## config.mk

```make
export PLATFORM = ihp-sg13g2
export DESIGN_NAME = hamming72_decoder
export DESIGN_NICKNAME = d
export VERILOG_FILES = /design/src/rtl/hamming72_decoder.sv
export SDC_FILE = /design/constraint.sdc
export NUM_CORES = 1
export LEC_CHECK = 0
export ABC_AREA = 1
export BUFFER_PORTS_ARGS = -buffer_cell sg13g2_buf_2
export CORE_ASPECT_RATIO = 0.8
export CORE_MARGIN = 17
export CORE_UTILIZATION = 53
export CTS_CLUSTER_DIAMETER = 30
export DETAILED_ROUTE_END_ITERATION = 8
export PLACE_DENSITY = 0.81
export SYNTH_ARGS = -nofsm -noshare
export SYNTH_HDL_FRONTEND = slang
export SYNTH_SLANG_ARGS = --single-unit
```

## constraint.sdc

```tcl
create_clock -name clk -period 1.75 [get_ports clk]
set_clock_uncertainty 0.2 [all_clocks]
set_input_delay 0 -clock clk [delete_from_list [all_inputs] [get_ports clk]]
set_output_delay 0 -clock clk [all_outputs]
set_load 0.05 [all_outputs]
```

## src/rtl/hamming72_decoder.sv

```systemverilog
`default_nettype none
// +--------------------------------------------------------------------------+
// | hamming72_decoder: 2-stage SECDED decoder for a 72-bit extended Hamming   |
// | codeword with valid/ready handshakes. Option: HAMMING_DEC_STATS_EN.       |
// | Revision: 1.0                                                             |
// +--------------------------------------------------------------------------+
module hamming72_decoder #(
  parameter int CNT_W = 16
) (
  input  logic             clk,
  input  logic             rst_n,
  input  logic             in_valid,
  output logic             in_ready,
  input  logic [71:0]      code_in,
  output logic             out_valid,
  input  logic             out_ready,
  output logic [63:0]      data_out,
  output logic             err_single,
  output logic             err_double,
  output logic [6:0]       syndrome,
  input  logic             clr_counts,
  output logic [CNT_W-1:0] sec_count,
  output logic [CNT_W-1:0] ded_count
);

  // Syndrome bit k covers every code position whose index has bit k set.
  localparam logic [71:0] C_SYN_M0 = 72'hAA_AAAA_AAAA_AAAA_AAAA;
  localparam logic [71:0] C_SYN_M1 = 72'hCC_CCCC_CCCC_CCCC_CCCC;
  localparam logic [71:0] C_SYN_M2 = 72'hF0_F0F0_F0F0_F0F0_F0F0;
  localparam logic [71:0] C_SYN_M3 = 72'h00_FF00_FF00_FF00_FF00;
  localparam logic [71:0] C_SYN_M4 = 72'h00_FFFF_0000_FFFF_0000;
  localparam logic [71:0] C_SYN_M5 = 72'h00_FFFF_FFFF_0000_0000;
  localparam logic [71:0] C_SYN_M6 = 72'hFF_0000_0000_0000_0000;

  logic        s1_valid_q;
  logic [63:0] s1_data_q;
  logic [6:0]  s1_syn_q;
  logic        s1_par_q;

  logic        out_valid_q;
  logic [63:0] data_q;
  logic        single_q;
  logic        double_q;
  logic [6:0]  syn_q;

  logic [6:0]  syn_d;
  logic        par_d;
  logic [63:0] raw_d;
  logic [71:0] flip_vec_d;
  logic [63:0] flip_data_d;
  logic        single_d;
  logic        double_d;
  logic [63:0] data_d;
  logic        s2_ready_d;
  logic        unused_flip;

  assign s2_ready_d = !out_valid_q || out_ready;
  assign in_ready   = !s1_valid_q || s2_ready_d;

  always_comb begin
    syn_d[0] = ^(code_in & C_SYN_M0);
    syn_d[1] = ^(code_in & C_SYN_M1);
    syn_d[2] = ^(code_in & C_SYN_M2);
    syn_d[3] = ^(code_in & C_SYN_M3);
    syn_d[4] = ^(code_in & C_SYN_M4);
    syn_d[5] = ^(code_in & C_SYN_M5);
    syn_d[6] = ^(code_in & C_SYN_M6);
    par_d    = ^code_in;
    raw_d    = {code_in[71:65], code_in[63:33], code_in[31:17],
                code_in[15:9], code_in[7:5], code_in[3]};
  end

  // A syndrome of 0 with odd parity points at bit 0, which carries no data,
  // so the flip mask naturally leaves the data untouched in that case.
  always_comb begin
    flip_vec_d  = 72'd1 << s1_syn_q;
    flip_data_d = {flip_vec_d[71:65], flip_vec_d[63:33], flip_vec_d[31:17],
                   flip_vec_d[15:9], flip_vec_d[7:5], flip_vec_d[3]};
    single_d    = s1_par_q && (s1_syn_q <= 7'd71);
    double_d    = s1_par_q ? (s1_syn_q > 7'd71) : (s1_syn_q != 7'd0);
    data_d      = s1_data_q ^ (single_d ? flip_data_d : 64'd0);
  end

  assign unused_flip = ^{flip_vec_d[64], flip_vec_d[32], flip_vec_d[16],
                         flip_vec_d[8], flip_vec_d[4], flip_vec_d[2:0]};

  always_ff @(posedge clk or negedge rst_n) begin
    if (!rst_n) begin
      s1_valid_q  <= 1'b0;
      s1_data_q   <= 64'd0;
      s1_syn_q    <= 7'd0;
      s1_par_q    <= 1'b0;
      out_valid_q <= 1'b0;
      data_q      <= 64'd0;
      single_q    <= 1'b0;
      double_q    <= 1'b0;
      syn_q       <= 7'd0;
    end else begin
      if (in_ready) begin
        s1_valid_q <= in_valid;
        if (in_valid) begin
          s1_data_q <= raw_d;
          s1_syn_q  <= syn_d;
          s1_par_q  <= par_d;
        end
      end
      if (s2_ready_d) begin
        out_valid_q <= s1_valid_q;
        if (s1_valid_q) begin
          data_q   <= data_d;
          single_q <= single_d;
          double_q <= double_d;
          syn_q    <= s1_syn_q;
        end
      end
    end
  end

  assign out_valid  = out_valid_q;
  assign data_out   = data_q;
  assign err_single = single_q;
  assign err_double = double_q;
  assign syndrome   = syn_q;

`ifdef HAMMING_DEC_STATS_EN
  localparam logic [CNT_W-1:0] C_CNT_MAX = '1;

  logic [CNT_W-1:0] sec_q;
  logic [CNT_W-1:0] ded_q;
  logic             fire_d;

  assign fire_d = out_valid_q && out_ready;

  // Clear takes priority; an increment in the same cycle is dropped.
  always_ff @(posedge clk or negedge rst_n) begin
    if (!rst_n) begin
      sec_q <= '0;
      ded_q <= '0;
    end else if (clr_counts) begin
      sec_q <= '0;
      ded_q <= '0;
    end else if (fire_d) begin
      if (single_q && (sec_q != C_CNT_MAX)) sec_q <= sec_q + 1'b1;
      if (double_q && (ded_q != C_CNT_MAX)) ded_q <= ded_q + 1'b1;
    end
  end

  assign sec_count = sec_q;
  assign ded_count = ded_q;
`else
  logic unused_clr;
  assign unused_clr = clr_counts;
  assign sec_count  = '0;
  assign ded_count  = '0;
`endif

endmodule
`default_nettype wire
```

* Word level (Yosys, flattened, before mapping)
Cells that the tools add are included.
** Word-level totals
- Bits in registers :: 147
- Input bits :: 77
- Logic and storage cells :: 31
** Cells by class
- Bitwise operators :: 1
- Order comparisons :: 2
- Shifts and indexed selects :: 1
- Reduce and logical (&&, ||, !) cells :: 16
- Mux-type cells :: 2
** Operators by type and width (number)
- 72-bit XOR reduction :: 8
- 1-bit by 7-bit left shift with 72-bit output (first input constant) :: 1
- 64-bit 2-to-1 mux :: 1
- 64-bit bitwise XOR :: 1
- 7-bit greater-than comparator (second input constant) :: 1
- 7-bit <= comparator (second input constant) :: 1
- 7-bit nonzero test :: 1
- 2-bit AND reduction :: 2
- 1-bit logical NOT :: 2
- 1-bit logical OR :: 2
- 1-bit logical AND :: 1
- 1-bit 2-to-1 mux :: 1

* Logic depth before layout (Yosys ltp)
Gate-level depths: netlist of the first run.
- Depth after elaboration :: 4
- Depth in mapped cells :: 14
- Depth with buffers taken out :: 14

* Least setup slack after synthesis of the first run
OpenSTA, ideal clock, no wires.
- Kind :: flip-flop to flip-flop
- From :: register out_valid_q (netlist: out_valid)
- To :: register s1_data_q[56]
- Cell stages (with the launch flop) :: 6
- Slack :: -17 ps
- Arrival time :: 1444 ps
- Clock period less this slack :: 1767 ps
- Path through :: dfrbpq_1 -> nand3_1 -> nand2_1 -> buf_1 -> buf_1 -> mux2_2
** On the way
- Longest elaborated chain between the ends :: 4
** RTL lines
- start: declaration :: RTL line 40 : logic out_valid_q;
- start signal: assignment :: RTL line 108 : out_valid_q <= s1_valid_q;
- 1-bit logical NOT :: RTL line 57 : assign s2_ready_d = !out_valid_q || out_ready;
- 1-bit logical OR :: RTL line 57
- 1-bit logical OR :: RTL line 58 : assign in_ready = !s1_valid_q || s2_ready_d;
- named net in_ready :: RTL line 13 : output logic in_ready,
- 2-bit AND reduction (no source line)
- end signal: assignment :: RTL line 102 : s1_data_q <= raw_d;
- end: declaration :: RTL line 36 : logic [63:0] s1_data_q;
The timed path passes the listed nets, and every way through them passes these cells.
A chain may end at the register's enable or synchronous reset.

* Final worst setup path of the first run
- From :: register out_valid_q (netlist: out_valid)
- To :: register s1_data_q[19]
** On the way
- Longest elaborated chain between the ends :: 4
** RTL lines (RTL line)
- 1-bit logical NOT :: 57
- 1-bit logical OR :: 57
- 1-bit logical OR :: 58
- 2-bit AND reduction (no source line)
No other way between the ends.

==> out/qor.yml, run 1 <==
crit_family: "buffers and inverters"
yosysSeqAreaShare_pct: 50.20
cts_made_buffers: 49
critPathLaunchType: "register"
synth_ff_type: "dfrbpq_1"
power_w: 0.01386
rsz0062_at_grt: "true"
period_minus_slack_ns: 1.676
worst_pin_slew_ns: 0.3384
grt_pass1_wl_um: 52310
crit_buf_inv: 3
violations: "fanout limit"
synth.area.top_cells: "dfrbpq_1 50%, xnor2_1 14%, xor2_1 6.2%"
grt_pass1_vias: 7195
dpl.cell_count: 1057
tap_cells: 0
drv_fanout: 1
leakagePower_nw: 600.6
drive_gt1_share_pct: 18.98
drt_wl_total_um: 34520
crit_type: "reg2reg"
path_cells: "nand3_1, nand2_2, buf_8, buf_1, nor2_1, a21oi_1, dlygate4sd3_1"
relSlewSlack_pct: 86.51
die_h_um: 181.1
initial_core_util_pct: 54.46
max-vdd-ir-drop_uv: 11300
final_area_sq_um: 19520
finalWeightedCongestion: 0.5254
fmax_mhz: 596.6
fin_crit_sh_pct: 95.78
tns_ns: 0
drcViolationCount: 0
detail-route-antenna-nets: 0
clkLatencyLatePin_ns: 0.37
grt_max_degree: 17
gr-usage-all-layers_pct: 11.59
numPortBuffers: 150
avgViaCountPerCell: 5.482
required_ns: 1.80
synth_common_cells: "147 x dfrbpq_1, 142 x xnor2_1, 99 x nand2_1, 96 x nor2_1, 94 x a21oi_1"
dpl.hpwl_um: 25890
num_antenna_cells: 0
clockRootBuffer: "buf_8"
cts_tree: "done"
min_path_type: "in2reg"
first_pass_iters: 5
clock_sinks: 147
yosysUniqueCellTypes: 21
yosys.area.top_type: "dfrbpq_1"
area_growth_pct: 36.10
rows: 38
instances_no_fill: 1212
slowest_delay_ns: 0.38
path_clk_slew_ns: 0.03
globalRouteOverflowTotal: 0
core-area_sq_um: 26340
hold_ws_ns: 0.003059
crit_fanout: 8
io_pins: 184
die_w_um: 217.9
power.density_nw_per_um2: 709.9
syn-cell-area_sq_um: 14340
avgRoutedWirePerCell_um: 28.48
postSynthAreaPerCell_sq_um: 17.28
cts_max_level: 5
hold_viol_final: 0
cp.arrival_ns: 1.73
critPathSlowestCell: "dlygate4sd3_1"
layout.nets: 1278
crit_path_end_kind: "register"
yosysMostFrequentCell: "dfrbpq_1"
synth_seq_cells: 147
final-setup-viol-count: 0
status: "complete, but fails checks"
postPlaceCellArea_sq_um: 16400
antenna_found_initial: 0
netlist_instances: 830
drtIter0Drc: 450
num-fill-cells: 1096
synth_top_area_share_pct: 50.20
ys_warn_count: 1
drv_slew: 0
num_vias: 6644
clockBufferDepth: 3
die_area_sq_um: 39480
cap_viol_max_count: 0
per-stage QoR:
stage | utilization, % | setup WS, ns
after floorplan | - | -0.006984
after global placement | 62.28 | 0.2060
after detailed placement | 62.28 | 0.1632
after CTS | 73.84 | 0.02580
after global routing | 74.13 | -0.03080
final | 74.13 | 0.07392
power breakdown:
part,internal (W),switching (W)
sequential,0.00560,0.000341
combinational,0.00141,0.00255
clock,0.00273,0.00122
total,0.00975,0.00411
metal layers:
layer | global-route usage [%] | wire length, um | vias to the layer above | share of wire [%]
Metal1 | - | - | 3471 | -
Metal5 | 0 | 0 | - | 0
Metal2 | 28.51 | 18250 | 3046 | 53
Metal3 | 18.80 | 15400 | 127 | 45
Metal4 | 0.1002 | 870 | 0 | 2.5
sequential cells by signal, indices dropped and copies added, names as in the netlist:
register / count
data_out: 64
out_valid: 1
s1_par_q: 1
s1_data_q: 64
s1_syn_q: 7
s1_valid_q: 1
err_single: 1
err_double: 1
syndrome: 7
worst min-delay path, cell delays in order:
cell	delay (ns)
dlygate4sd3_1	0.35
buf_2	0.09
nor2_1	0.04
a21oi_1	0.04
logic make-up after synthesis:
group	count (synthesis)	synth area share, %
AND/OR/NAND/NOR	229	12.50
XOR/XNOR	203	20.54
flip-flops	147	50.20
buffers and inverters	105	4.870
AO/OA/AOI/OAI	103	6.514
multiplexers	42	5.325
other	1	0.05059
cells in the final DEF (no fill, tap or decap), types with 3 or more instances in the layout:
master and count:
a21oi_1 94, buf_1 96, buf_16 16, buf_2 158
buf_8 41, dfrbpq_1 147, dlygate4sd3_1 93, inv_1 51
mux2_1 41, nand2_1 98, nand2_2 7, nand2b_1 3
nand3_1 4, nor2_1 96, nor3_2 3, nor4_1 13
o21ai_1 9, tielo 32, xnor2_1 142, xor2_1 61
final cells by class:
class,count,area [sq um],share of cell area (%)
clock buffer,49,1504,7.704
inverter,39,214.1,1.097
multi-input combinational,577,6463,33.10
tie,32,232.2,1.190
sequential,147,7201,36.89
clock inverter,13,70.76,0.3625
timing repair buffer,355,3837,19.66
worst paths after layout:
kind | start | to | slack [ns] | cells past startpoint
worst max-delay path | out_valid | s1_data_q[19] | 0.07 | 7
worst min-delay path | code_in[6] | s1_data_q[2] | 0.003 | 4
worst max register to register | out_valid | s1_data_q[19] | 0.07 | 7
worst min register to register | syndrome[4] | syndrome[4] | 0.09 | 2
max in group asynchronous | rst_n | data_out[9] | 0.71 | 5
min in group asynchronous | rst_n | s1_data_q[52] | 0.20 | 3
repair_timing:
item | CTS | global route
hold buffers | 90 | 3
endpoints found under the setup margin | 0 | 7
setup buffers | 0 | 0
endpoints found under the hold margin | 105 | 3
resized for setup | 0 | 3
Power figures use the tool's default switching activity.
==> inputs of run 2 (changes only) <==
- MAX_ROUTING_LAYER: not set -> Metal4
==> run 2 against run 1 <==
Effect of this change: the run still ends with fanout limit unresolved; critical path depth stayed put; global-route usage is 4.5 points higher; count of clock-buffer cells in the layout stayed put; via count is 1.0% higher; combinational power hardly changed.
==> out/qor.yml, run 2 (synthesized netlist as in run 1, its figures left out) <==
area_growth_pct: 36.10  # unchanged
rsz0062_at_grt: "true"
period_minus_slack_ns: 1.656  # -0.02056 ns
drt_wl_total_um: 34460  # -0.18%
min_path_type: "in2reg"
grt_pass1_vias: 7232  # +0.51%
tns_ns: 0  # unchanged
crit_family: "buffers and inverters"
cts_made_buffers: 49  # unchanged
die_h_um: 181.1  # unchanged
power_w: 0.01385  # about the same
hold_ws_ns: 0.004210  # +0.001152 ns
crit_path_end_kind: "register"
path_clk_slew_ns: 0.03  # about the same
rr_worst_depth: 7  # unchanged
path_cells: "nand3_1, nand2_2, buf_8, buf_1, nor2_1, a21oi_1, dlygate4sd3_1"
first_pass_iters: 4  # -1
hold_path_end: "s1_data_q[2]"
grt_max_degree: 17  # unchanged
num-fill-cells: 1096  # unchanged
avgRoutedWirePerCell_um: 28.43  # -0.18%
r2r_start: "out_valid"
drcViolationCount: 0  # unchanged
gr-usage-all-layers_pct: 16.07  # +4.5 points
cp.arrival_ns: 1.70  # -0.03 ns
crit_type: "reg2reg"
dpl.hpwl_um: 25890  # unchanged
avgViaCountPerCell: 5.539  # +1.0%
holdCritStartpoint: "code_in[6]"
clkLatencyLatePin_ns: 0.37  # about the same
die_area_sq_um: 39480  # unchanged
drive_gt1_share_pct: 18.98  # unchanged
r2r_end: "s1_data_q[19]"
crit_buf_inv: 3  # unchanged
final_cell_mix: "158 x buf_2, 147 x dfrbpq_1, 142 x xnor2_1"
hold_depth: 4  # unchanged
grt_pass1_wl_um: 52460  # +0.29%
finalWeightedCongestion: 0.6537  # +24%
relSlewSlack_pct: 86.68  # +0.17 points
crit_fanout: 8  # unchanged
drv_fanout: 1  # unchanged
io_pins: 184  # unchanged
detail-route-antenna-nets: 0  # unchanged
leakagePower_nw: 600.6  # unchanged
critPathSlowestCell: "dlygate4sd3_1"
required_ns: 1.80  # about the same
place_ws_ns: 0.1632  # unchanged
status: "complete, but fails checks"
num_antenna_cells: 0  # unchanged
globalRouteOverflowTotal: 0  # unchanged
power.density_nw_per_um2: 709.4  # about the same
max-vdd-ir-drop_uv: 11310  # about the same
fin_crit_sh_pct: 94.60  # -1.2 points
numPortBuffers: 150  # unchanged
hold_viol_final: 0  # unchanged
rows: 38  # unchanged
clockBufferDepth: 3  # unchanged
worst_pin_slew_ns: 0.3340  # -0.004357 ns
cap_viol_max_count: 0  # unchanged
fmax_mhz: 604.0  # +1.2%
num_vias: 6713  # +1.0%
worst_slack_ns: 0.09447  # +0.02056 ns
clock_sinks: 147  # unchanged
slowest_delay_ns: 0.38  # about the same
cts_max_level: 5  # unchanged
cts_tree: "done"
antenna_found_initial: 0  # unchanged
clockRootBuffer: "buf_8"
initial_core_util_pct: 54.46  # unchanged
violations: "fanout limit"
r2r_slack_ns: 0.09  # +0.02 ns
final-setup-viol-count: 0  # unchanged
core-area_sq_um: 26340  # unchanged
die_w_um: 217.9  # unchanged
critPathLaunchType: "register"
tap_cells: 0  # unchanged
mostFrequentLayoutCell: "buf_2"
drv_slew: 0  # unchanged
drtIter0Drc: 339  # -25%
layout.nets: 1278  # unchanged
==> run 2: cell counts in the layout (fill, tap and decap cells not counted) <==
Identical to the previous run, type by type.
==> run 2: how the worst max path moves through the flow <==
stage / startpoint / to / slack, ns / cells after the start
6_report: out_valid / s1_data_q[19] / 0.09 / 7
3_3_place_gp: s1_syn_q[3] / data_out[56] / 0.21 / 7
4_1_cts: out_valid / s1_data_q[23] / 0.03 / 7
3_5_place_dp: s1_syn_q[3] / data_out[25] / 0.16 / 7
2_1_floorplan: out_valid / s1_data_q[33] / -0.007 / 5
5_1_grt: out_valid / s1_data_q[19] / -0.03 / 7
==> run 2: worst min-delay path: stages <==
cell and delay, ns:
dlygate4sd3_1 0.35, buf_2 0.09, nor2_1 0.04, a21oi_1 0.04
==> run 2: routing by layer <==
metal	vias up	routed length [um]	GRT usage, %
Metal1	3467	-	-
Metal2	3115	18260	28.48
Metal3	131	15440	18.82
Metal5	-	0	-
Metal4	0	757	0.1002
==> run 2: per-stage QoR <==
stage / utilization [%] / instances / instance area [sq um]
finish: 74.13 / 1212 / 19520
global route: 74.13 / 1212 / 19520
CTS: 73.84 / 1209 / 19450
detailed placement: 62.28 / 1057 / 16400
global placement: 62.28 / 1057 / 16400
floorplan: - / 861 / 14570
==> run 2: what timing repair did <==
action,in CTS,in global routing
gates resized for setup,0,3
hold buffers,90,3
hold endpoints to repair,105,3
setup endpoints to repair,0,7
setup buffers,0,0
==> run 2: area by class of cell <==
type / count / area (sq um) / area share (%)
clock buffers: 49 / 1504 / 7.704
multi-input cells: 577 / 6463 / 33.10
flip-flops and latches: 147 / 7201 / 36.89
tie cells: 32 / 232.2 / 1.190
inverters: 39 / 214.1 / 1.097
clock inverters: 13 / 70.76 / 0.3625
repair buffers: 355 / 3837 / 19.66
==> run 2: power breakdown <==
| part | total (W) | internal (W) | switching [W] |
|---|---|---|---|
| clock | 0.00395 | 0.00273 | 0.00122 |
| combinational | 0.00396 | 0.00141 | 0.00254 |
| sequential | 0.00594 | 0.00560 | 0.000339 |
| total | 0.0138 | 0.00975 | 0.00410 |
==> inputs of run 3 (changes only) <==
--- a/config.mk
+++ b/config.mk
@@ -10,9 +10,9 @@
 export CORE_ASPECT_RATIO = 0.8
 export CORE_MARGIN = 17
-export CORE_UTILIZATION = 53
+export CORE_UTILIZATION = 50
 export CTS_CLUSTER_DIAMETER = 30
 export DETAILED_ROUTE_END_ITERATION = 8
 export MAX_ROUTING_LAYER = Metal4
-export PLACE_DENSITY = 0.81
+export PLACE_DENSITY = 0.8
 export SYNTH_ARGS = -nofsm -noshare
 export SYNTH_HDL_FRONTEND = slang
==> constraint.sdc (replaced) <==
create_clock -name clk -period 1.5 [get_ports clk]
set_clock_uncertainty 0.2 [all_clocks]
set_input_delay 0 -clock clk [delete_from_list [all_inputs] [get_ports clk]]
set_output_delay 0 -clock clk [all_outputs]
set_load 0.005 [all_outputs]
==> run 3 against run 2 <==
Effect of this change: the run still ends with fanout limit unresolved; highest routed layer unchanged; clock power increased by 17%; sequential share of layout area decreased by 0.92 points; count of clock-buffer cells in the layout unchanged; flip-flop and latch count did not move; non-clock buffer count increased by 40; routed wire length rose by 1.9%; worst setup slack lost 0.078 ns; via count is 2.5% higher.
==> out/qor.yml, run 3 (synthesized netlist as in run 1, its figures left out) <==
gr-usage-all-layers_pct: 15.31  # -0.76 points
drive_gt1_share_pct: 21.09  # +2.1 points
clock_power_share_pct: 30.4  # +1.9 points
grt_max_degree: 17  # unchanged
cts_made_buffers: 49  # unchanged
rsz0062_at_grt: "true"
avgRoutedWirePerCell_um: 28.03  # -1.4%
layout.nets: 1318  # +3.1%
grt_pass1_wl_um: 51910  # -1.0%
relSlewSlack_pct: 87.93  # +1.2 points
power.density_nw_per_um2: 761.4  # +7.3%
status: "complete, but fails checks"
drcViolationCount: 0  # unchanged
clock_sinks: 147  # unchanged
grt_pass1_vias: 7300  # +0.94%
crit_type: "reg2reg"
drv_slew: 0  # unchanged
wl_metal2_um: 18550  # +1.6%
antenna_found_initial: 0  # unchanged
area_growth_pct: 39.60
p_seq_share_pct: 45.5  # +2.6 points
die_h_um: 185.5  # +2.4%
hold_depth: 4  # unchanged
num_antenna_cells: 0  # unchanged
critPathLaunchType: "register"
clockBufferDepth: 3  # unchanged
cap_viol_max_count: 0  # unchanged
p_int_w: 0.01146  # +18%
final-setup-viol-count: 0  # unchanged
cp.arrival_ns: 1.54  # -0.16 ns
dpl.cell_count: 1075  # +1.7%
min_path_type: "in2reg"
detail-route-antenna-nets: 0  # unchanged
p_switching_w: 0.003782  # -7.8%
postPlaceCellArea_sq_um: 16550  # +0.91%
first_pass_iters: 5  # +1
top_layer_used: "Metal4"
die_area_sq_um: 41430  # +5.0%
metal3_length_um: 15650  # +1.4%
worst_pin_slew_ns: 0.3027  # -0.03129 ns
avgViaCountPerCell: 5.494  # -0.80%
num-fill-cells: 1209  # +10%
drtIter0Drc: 344  # +1.5%
drv_fanout: 1  # unchanged
cts_tree: "done"
final_area_sq_um: 20030  # +2.6%
finalWeightedCongestion: 0.6563  # +0.40%
power_w: 0.01525  # +10%
fin_crit_sh_pct: 98.91  # +4.3 points
switching_share_pct: 24.81  # -4.8 points
required_ns: 1.55  # -0.25 ns
drt_wl_total_um: 35100  # +1.9%
io_pins: 184  # unchanged
rr_worst_depth: 7  # unchanged
num_vias: 6879  # +2.5%
worst_slack_ns: 0.01642  # -0.07805 ns
leakagePower_nw: 664.6  # +11%
violations: "fanout limit"
die_w_um: 223.4  # +2.5%
wl_metal4_um: 893  # +18%
final_cell_mix: "174 x buf_2, 146 x dfrbpq_1, 142 x xnor2_1"
combPwrFrac_pct: 24.1  # -4.5 points
fmax_mhz: 674.0  # +12%
period_minus_slack_ns: 1.484  # -0.1719 ns
hold_ws_ns: 0.01261  # +0.008398 ns
crit_fanout: 6  # -2
instances_no_fill: 1252  # +3.3%
clkLatencyLatePin_ns: 0.38  # about the same
initial_core_util_pct: 51.58  # -2.9 points
dpl.hpwl_um: 25510  # -1.5%
crit_path_end_kind: "register"
hold_viol_final: 0  # unchanged
numPortBuffers: 150  # unchanged
tap_cells: 0  # unchanged
place_ws_ns: -0.05340  # -0.2166 ns
rows: 39  # +2.6%
max-vdd-ir-drop_uv: 22360  # +98%
cts_max_level: 5  # unchanged
globalRouteOverflowTotal: 0  # unchanged
path_clk_slew_ns: 0.03  # about the same
clockRootBuffer: "buf_8"
mostFrequentLayoutCell: "buf_2"
core-area_sq_um: 27810  # +5.6%
[run 3: cell types whose count changed in the layout (fill, tap and decap cells not counted), sizes merged]
| cell | change |
|---|---|
| buf | +34 |
| dlygate4sd3 | +6 |
[run 3: routing by layer]
layer	up-vias	global-route usage (%)
Metal5	-	-
Metal4	0	0.04350
Metal3	143	17.86
Metal2	3188	27.17
Metal1	3548	-
[run 3: layout make-up]
class                           count  area (sq um)  share of cell area [%]
Inverter                           39         223.2                   1.114
Sequential cell                   147          7203                   35.97
Timing Repair Buffer              395          4249                   21.22
Tie cell                           32         232.2                   1.160
Multi-Input combinational cell    577          6543                   32.67
Clock buffer                       49          1504                   7.511
Clock inverter                     13         70.76                  0.3534
[run 3: critical path, stage by stage, from the launching register on]
cell,delay (ns)
dfrbpq_1,0.23
inv_2,0.07
buf_2,0.14
nor4_2,0.23
buf_1,0.17
nand2_1,0.12
xnor2_1,0.14
a21oi_1,0.07
[run 3: repair_timing]
| item | CTS | global route |
|---|---|---|
| setup buffers | 0 | 17 |
| hold buffers | 97 | 2 |
| endpoints found under the setup margin | 12 | 46 |
| hold endpoints to repair | 112 | 2 |
| pin swaps | 0 | 21 |
| gates resized for setup | 0 | 27 |
[run 3: final timing paths]
path / start / to / slack, ns
min: code_in[22] / s1_data_q[16] / 0.01
max in group asynchronous: rst_n / s1_data_q[1] / 0.51
max reg2reg: s1_syn_q[3] / data_out[23] / 0.02
min in group asynchronous: rst_n / s1_data_q[30] / 0.21
max: s1_syn_q[3] / data_out[23] / 0.02
min reg2reg: syndrome[5] / syndrome[5] / 0.09
[run 3: power groups by stage]
stage	Sequential, W	Combinational (W)	Clock, W
2_1_floorplan	0.00686	0.00185	0
3_3_place_gp	0.00691	0.00320	0
3_5_place_dp	0.00693	0.00327	0
4_1_cts	0.00691	0.00346	0.00462
5_1_grt	0.00701	0.00402	0.00484
6_report	0.00693	0.00368	0.00463
[run 3: through the flow]
stage                     util [%]  TNS [ns]
after floorplan                  -         0
after global placement       59.52  -0.02731
after detailed placement     59.52   -0.1355
after CTS                    70.88   -0.3332
after global routing         72.01   -0.3763
final                        72.01         0
